## src/rtl/rnd_key_scheduler_if.sv

```systemverilog
// Consumer-side bundle of rnd_key_scheduler: level requests, one-hot grant
// and the valid/ack byte channel.
interface rnd_key_scheduler_if;
  logic [1:0] req;
  logic [1:0] gnt;
  logic [7:0] rnd_data;
  logic       rnd_valid;
  logic       rnd_last;
  logic       rnd_ack;

  modport master (
    input  req, rnd_ack,
    output gnt, rnd_data, rnd_valid, rnd_last
  );

  modport slave (
    output req, rnd_ack,
    input  gnt, rnd_data, rnd_valid, rnd_last
  );
endinterface

```

## src/rtl/rnd_key_scheduler.sv

```systemverilog
// Warms up the shared 8-bit LFSR, then hands out BURST_LEN-byte bursts to two
// requesters round-robin. Define RND_DUP_FILTER_EN to skip repeated bytes.
module rnd_key_scheduler #(
  parameter int BURST_LEN      = 4,
  parameter int WARMUP_TIMEOUT = 32
) (
  input  logic                  clk,
  input  logic                  rst,
  rnd_key_scheduler_if.master   bus,
  output logic                  gen_start,
  output logic                  gen_ena,
  input  logic [7:0]            gen_value,
  input  logic                  gen_rdy,
  output logic                  busy,
  output logic                  err
);

  typedef enum logic [2:0] {
    S_WARM, S_IDLE, S_STEP, S_CAP, S_DELIVER, S_ERR
  } state_e;

  localparam int          WARM_W    = $clog2(WARMUP_TIMEOUT + 1);
  localparam logic [WARM_W-1:0] WARM_LAST = WARM_W'(WARMUP_TIMEOUT - 1);
  localparam logic [3:0]  LAST_IDX  = 4'(BURST_LEN - 1);

  state_e            state_q, state_d;
  logic [WARM_W-1:0] warm_cnt;
  logic [3:0]        count;
  logic              rr;
  logic [1:0]        gnt_q;
  logic [7:0]        data_q;
  logic              valid_q;
  logic              last_q;
  logic [1:0]        pick;
  logic              dup;

  assign bus.gnt       = gnt_q;
  assign bus.rnd_data  = data_q;
  assign bus.rnd_valid = valid_q;
  assign bus.rnd_last  = last_q;

  // With both requesters asking, rr chooses; otherwise the lone request is already one-hot.
  assign pick = (bus.req == 2'b11) ? (rr ? 2'b10 : 2'b01) : bus.req;

`ifdef RND_DUP_FILTER_EN
  logic [7:0] prev_byte;

  assign dup = (gen_value == prev_byte);

  always_ff @(posedge clk or negedge rst) begin
    if (!rst)                          prev_byte <= 8'h00;
    else if (state_q == S_CAP && !dup) prev_byte <= gen_value;
  end
`else
  assign dup = 1'b0;
`endif

  // NOTE: sequential state uses non-blocking assignments so every register
  // samples pre-edge values regardless of statement order.
  always_ff @(posedge clk or negedge rst) begin
    if (!rst) state_q <= S_WARM;
    else      state_q <= state_d;
  end

  // NOTE: state_d gets a default before the case so no path infers a latch.
  always_comb begin
    state_d = state_q;
    case (state_q)
      S_WARM: begin
        if (gen_rdy)                    state_d = S_IDLE;
        else if (warm_cnt == WARM_LAST) state_d = S_ERR;
      end
      S_IDLE:    if (|bus.req) state_d = S_STEP;
      S_STEP:    state_d = S_CAP;
      S_CAP:     state_d = dup ? S_STEP : S_DELIVER;
      S_DELIVER: if (bus.rnd_ack) state_d = last_q ? S_IDLE : S_STEP;
      S_ERR:     state_d = S_ERR;
      default:   state_d = S_WARM;
    endcase
  end

  // NOTE: the decode is masked by rst so the generator controls and status
  // flags read 0 while reset is held, even though the state register is WARM.
  always_comb begin
    gen_start = 1'b0;
    gen_ena   = 1'b0;
    busy      = 1'b0;
    err       = 1'b0;
    if (rst) begin
      gen_ena   = (state_q == S_WARM) || (state_q == S_STEP);
      gen_start = gen_ena;
      busy      = (state_q != S_IDLE);
      err       = (state_q == S_ERR);
    end
  end

  always_ff @(posedge clk or negedge rst) begin
    if (!rst) begin
      warm_cnt <= '0;
      count    <= 4'd0;
      rr       <= 1'b0;
      gnt_q    <= 2'b00;
      data_q   <= 8'h00;
      valid_q  <= 1'b0;
      last_q   <= 1'b0;
    end else begin
      case (state_q)
        S_WARM: warm_cnt <= warm_cnt + 1'b1;
        S_IDLE: if (|bus.req) gnt_q <= pick;
        S_CAP: begin
          if (!dup) begin
            data_q  <= gen_value;
            valid_q <= 1'b1;
            last_q  <= (count == LAST_IDX);
          end
        end
        S_DELIVER: begin
          if (bus.rnd_ack) begin
            valid_q <= 1'b0;
            if (last_q) begin
              last_q <= 1'b0;
              count  <= 4'd0;
              gnt_q  <= 2'b00;
              rr     <= gnt_q[0];  // point at the requester that was not served
            end else begin
              count  <= count + 4'd1;
            end
          end
        end
        default: ;
      endcase
    end
  end

endmodule

```

## src/flat_wrapper.sv

```systemverilog
// flat-port wrapper written by rule: the top's interface ports become plain ports
module rnd_key_scheduler_flat 
#(
  parameter int BURST_LEN      = 4,
  parameter int WARMUP_TIMEOUT = 32
)
  (clk, rst, gen_start, gen_ena, gen_value, gen_rdy, busy, err, bus_req, bus_rnd_ack, bus_gnt, bus_rnd_data, bus_rnd_valid, bus_rnd_last);
  rnd_key_scheduler_if bus_i ();
  input  logic clk;
  input  logic rst;
  output logic gen_start;
  output logic gen_ena;
  input  logic [7:0] gen_value;
  input  logic gen_rdy;
  output logic busy;
  output logic err;
  input wire logic [$bits(bus_i.req)-1:0] bus_req;
  input wire logic [$bits(bus_i.rnd_ack)-1:0] bus_rnd_ack;
  output wire logic [$bits(bus_i.gnt)-1:0] bus_gnt;
  output wire logic [$bits(bus_i.rnd_data)-1:0] bus_rnd_data;
  output wire logic [$bits(bus_i.rnd_valid)-1:0] bus_rnd_valid;
  output wire logic [$bits(bus_i.rnd_last)-1:0] bus_rnd_last;
  assign bus_i.req = bus_req;
  assign bus_i.rnd_ack = bus_rnd_ack;
  assign bus_gnt = bus_i.gnt;
  assign bus_rnd_data = bus_i.rnd_data;
  assign bus_rnd_valid = bus_i.rnd_valid;
  assign bus_rnd_last = bus_i.rnd_last;
  rnd_key_scheduler #(.BURST_LEN(BURST_LEN), .WARMUP_TIMEOUT(WARMUP_TIMEOUT)) u_core (.clk(clk), .rst(rst), .bus(bus_i), .gen_start(gen_start), .gen_ena(gen_ena), .gen_value(gen_value), .gen_rdy(gen_rdy), .busy(busy), .err(err));
endmodule
```

## config.mk

```make
export PLATFORM = ihp-sg13g2
export DESIGN_NAME = rnd_key_scheduler_flat
export DESIGN_NICKNAME = d
export VERILOG_FILES = /design/src/rtl/rnd_key_scheduler_if.sv /design/src/rtl/rnd_key_scheduler.sv /design/src/flat_wrapper.sv
export SDC_FILE = /design/constraint.sdc
export NUM_CORES = 1
export LEC_CHECK = 0
export BUFFER_PORTS_ARGS = -buffer_cell sg13g2_buf_2
export CAP_MARGIN = 20
export CORE_MARGIN = 35
export CORE_UTILIZATION = 39
export DETAILED_ROUTE_END_ITERATION = 8
export GPL_TIMING_DRIVEN = 0
export PLACE_DENSITY = 0.67
export SYNTH_ARGS = -nofsm -noshare
export SYNTH_HDL_FRONTEND = slang
export SYNTH_SLANG_ARGS = --single-unit
```

## constraint.sdc

```tcl
create_clock -name clk -period 1.5 [get_ports clk]
set_input_delay 0.225 -clock clk [delete_from_list [all_inputs] [get_ports clk]]
set_output_delay 0.225 -clock clk [all_outputs]
set_load 0.005 [all_outputs]
```

# Word level (Yosys, flattened, before mapping)
# Cells that the tools add are included.
# classes
reduce_logical	10
mux	19
n_eq_ne	13
n_addsub	2
# op_table
cell	n
one-hot mux 3 bit (6 select lines)	1
2-to-1 mux 2 bit	6
2-to-1 mux 3 bit	4
adder 6 x 1 -> 6 bit (second input constant)	1
== test 3 x 2 -> 1 bit (second input constant)	2
== test 3 bit (second input constant)	2
== test 6 x 5 -> 1 bit (second input constant)	1
AND reduction 3 bit	2
adder 4 x 1 -> 4 bit (second input constant)	1
== test 4 x 2 -> 1 bit (second input constant)	1
2-to-1 mux 1 bit	4
2-to-1 mux 4 bit	1
inequality test 2 x 1 -> 1 bit (second input constant)	2
one-hot mux 1 bit (2 select lines)	2
one-hot mux 2 bit (2 select lines)	1
AND reduction 2 bit	2
AND reduction 4 bit	1
nonzero test 2 bit	2
== test 3 x 1 -> 1 bit (second input constant)	1
zero test 3 bit	1
inequality test 3 x 1 -> 1 bit (second input constant)	1
inequality test 3 x 2 -> 1 bit (second input constant)	1
== test 2 bit (second input constant)	1
inequality test 2 bit (second input constant)	1
other kinds (2)	2
# totals
out_inout_bits	16
reg_bits	26

# Longest topological paths before layout
# logic_depth
word_depth	4
depth_mapped	6

# Worst setup path after synthesis
# OpenSTA, ideal clock, no wires.
# synth_timing
kind	register to register
from	register u_core.state_q[1]
to	register u_core.warm_cnt[5]
n_path_buf	1
path_stages_with_launch	6
synth_period_minus_slack_ns	0.959
t_arrival_ns	0.837
setup_ns	0.122
setup_slack_ns	0.541
cell_sequence	dfrbpq_1 -> buf_16 -> nor3_2 -> nand3_1 -> or3_1 -> xnor2_1
# synth_between
elab_chain_cells	1
# synth_rtl
element	line_no	source
start, declared	rnd_key_scheduler.sv:26	state_e state_q, state_d;
start signal, assigned	rnd_key_scheduler.sv:62	else state_q <= state_d;
zero test 3 bit	rnd_key_scheduler.sv:107	case (state_q)
end signal, assigned	rnd_key_scheduler.sv:108	S_WARM: warm_cnt <= warm_cnt + 1'b1;
end, declared	rnd_key_scheduler.sv:27	logic [WARM_W-1:0] warm_cnt;
# Every way passes these cells.
# A chain may end at the register's enable or synchronous reset.

# Final worst setup path
# layout_timing
from	register u_core.state_q[0]
to	register u_core.data_q[6], in the netlist u_core.bus.rnd_data[6]
# layout_between
elab_chain_cells	1
# layout_rtl
element	line_no	source
== test 3 x 2 -> 1 bit	rnd_key_scheduler.sv:107	
end signal, assigned	rnd_key_scheduler.sv:112	data_q <= gen_value;
end, declared	rnd_key_scheduler.sv:31	logic [7:0] data_q;
# Every way passes these cells.

==> flow_summary.ini <==
[outcome]
status = finished clean

[grt]
grt_pass1_vias = 1004
grt_max_degree = 9
antenna_found_initial = 0
grt-ovfl-total = 0
grtUsageTotal_pct = 2.81
grt_pass1_wl_um = 6710

[layout]
ff_latch_area_sq_um = 1270
antennaDiodeCount = 0
fill_cells = 330
finalCoreUtilization_pct = 49.4
multi_input_area_sq_um = 918
final_common_cell = buf_2
final_cell_mix = 30 x buf_2, 26 x dfrbpq_1, 12 x mux2_1
instances_no_fill = 166
area_delta_synth_final_pct = 17.7
nets = 180
drive_gt1_share_pct = 24.7

[floorplan]
start_util_pct = 42.0
nWellTaps = 0
row_count = 19
fp.dieH_um = 147
io_pins = 30
die_x_um = 147
core-area_sq_um = 5550
die_area_sq_um = 21700

[drt]
drcViolationCount = 0
totalWireLength_um = 4360
drt_iter0_drc = 25
vias = 991
firstDrtPassIters = 4
wl_per_cell_um = 26.2
ant_nets = 0
viasPerCell = 5.97

[synth]
synth_seq_area_share_pct = 54.6
ys_warn_count = 1
ys_seq_elements = 26
ys_top_cells_by_area = dfrbpq_1 55%, mux2_1 9.3%, o21ai_1 4.3%, xnor2_1 3.1%, nand2_1 2.8%
post-synth-top-area-fraction_pct = 54.6
syn_nets = 135
syn_inst = 121
synth_area_sq_um = 2330
postSynthAreaPerCell_sq_um = 19.3
synth_cell_types = 29
yosysTopAreaCell = dfrbpq_1

[place]
numPortBuffers = 29
place_hpwl_um = 3580
place_congestion = 0.504
placed_cells = 159

[worst_setup_path]
crit_path_cell_trace = buf_8 -> buf_1 -> nor2b_2 -> nand2_1 -> buf_4 -> buf_1 -> mux2_1
crit_path_start_kind = register
critPathMaxFanout = 8
cp-startpoint = u_core.state_q[0]$_DFFE_PN0P_
worst_r2r_startpoint = u_core.state_q[0]$_DFFE_PN0P_
worstPathRequired_ps = 1580
rr_endpoint = u_core.bus.rnd_data[6]$_DFFE_PN0P_
crit_type = register to register
crit_top_cell = buf_1
arrival_ps = 1420
rrSetupSlack_ps = 160
slowest_delay_ps = 190
crit_slowest_cell = dfrbpq_1
cp-end-kind = register
r2r_cells = 7

[timing]
slew_headroom_pct = 90.6
tightestPinTransition_ps = 236
fin_worst_skew_ps = 1.21
max_freq_mhz = 746
finalCritPeriodShare_pct = 89.3
rsz0062_at_grt = no
finalMaxSlewViolations = 0
fin_crit_ps = 1340
drv_fanout = 0
setup_violations = 0
hold_violations = 0
fin_setup_tns_ps = 0

[power_and_ir_drop]
power.leakage_uw = 0.190
power.density_nw_per_um2 = 937
max-vdd-ir-drop_mv = 3.78

[cts]
post_cts_resized = 0
cts_root_buf = buf_4
cts_hold_buf = 0
cts_tree = built
path_clk_slew_ps = 50
h-tree-depth = 2
clk_path_buf_depth = 2
cts_buffers = 5
clk_latency_ps = 200
cts.sinks = 26
postCtsSetupBuffers = 0

[worst_hold_path]
min_path_type = primary input to async pin

[flow_run]
max-cap-violations = 0
-- report_power, final --
group | switching, uW | internal (uW)
sequential | 126 | 1330
clock | 148 | 127
combinational | 357 | 479
total | 631 | 1940
-- cells in the mapped netlist --
library cell,n
xnor2_1,5
xor2_1,1
mux2_1,12
nor2b_2,2
buf_2,1
nor2b_1,3
and3_1,2
a22oi_1,1
nand3_1,5
dfrbpq_1,26
buf_1,2
nor3_2,1
or3_1,2
and2_1,2
nor2_1,9
a21oi_1,6
a221oi_1,2
o21ai_1,11
nand4_1,2
buf_16,1
nand3b_1,1
buf_8,1
nand2b_1,3
inv_1,6
a21o_1,1
nor4_1,2
nand2_1,9
or2_1,1
buf_4,1
-- cell families after synthesis --
group | after synthesis | synth area share (%)
DFF | 26 | 54.6
buffers and inverters | 12 | 5.99
and+or+nand+nor | 44 | 17.4
AOI/OAI and AO/OA | 21 | 8.87
muxes | 12 | 9.34
xor gates and xnor gates | 6 | 3.74
-- flip-flops by register name, summed over array words and instances, names as in the netlist --
name and count:
u_core.bus.rnd_data 8, u_core.warm_cnt 6, u_core.count 4, u_core.state_q 3, u_core.bus.gnt 2, u_core.bus.rnd_last 1
u_core.bus.rnd_valid 1, u_core.rr 1
-- worst max-delay path by stage --
stage | endpoint | slack [ps] | depth (start not counted)
2_1_floorplan | u_core.warm_cnt[5]$_DFFE_PN0P_ | 540 | 5
3_3_place_gp | gen_start | 380 | 5
3_5_place_dp | u_core.bus.rnd_data[6]$_DFFE_PN0P_ | 160 | 7
4_1_cts | u_core.bus.rnd_data[6]$_DFFE_PN0P_ | 150 | 7
5_1_grt | u_core.bus.rnd_data[7]$_DFFE_PN0P_ | 60 | 7
6_report | u_core.bus.rnd_data[6]$_DFFE_PN0P_ | 160 | 7
-- layout make-up --
class / count / share of cell area (%)
sequential: 26 / 46.4
multi-input combinational: 83 / 33.5
timing repair buffer: 38 / 12.0
buffer: 6 / 3.90
clock buffer: 5 / 2.65
inverter: 6 / 1.19
clock inverter: 2 / 0.397
-- metrics by stage --
stage | hold slack [ps] | worst slack [ps] | area, sq um | total power (uW)
CTS | 202 | 146 | 2740 | 2600
detailed placement | 275 | 160 | 2660 | 2320
global placement | 268 | 384 | 2590 | 2280
finish | 202 | 160 | 2740 | 2570
global route | 193 | 59.9 | 2740 | 2720
floorplan | 258 | 541 | 2330 | 2030
-- metal layers --
layer   vias to the layer above  track usage [%]  wire length, um
Metal2                      444             6.86             2420
Metal5                        -                0                0
Metal1                      527                -                -
Metal4                        0                0               47
Metal3                       20             4.60             1890
-- critical path, delay by kind of cell, from the launching register on --
kind	cells	cell delay [ps]
buffers and inverters	4	520
DFF	1	190
and+or+nand+nor	2	350
muxes	1	170
(Power assumes the default switching activity.)
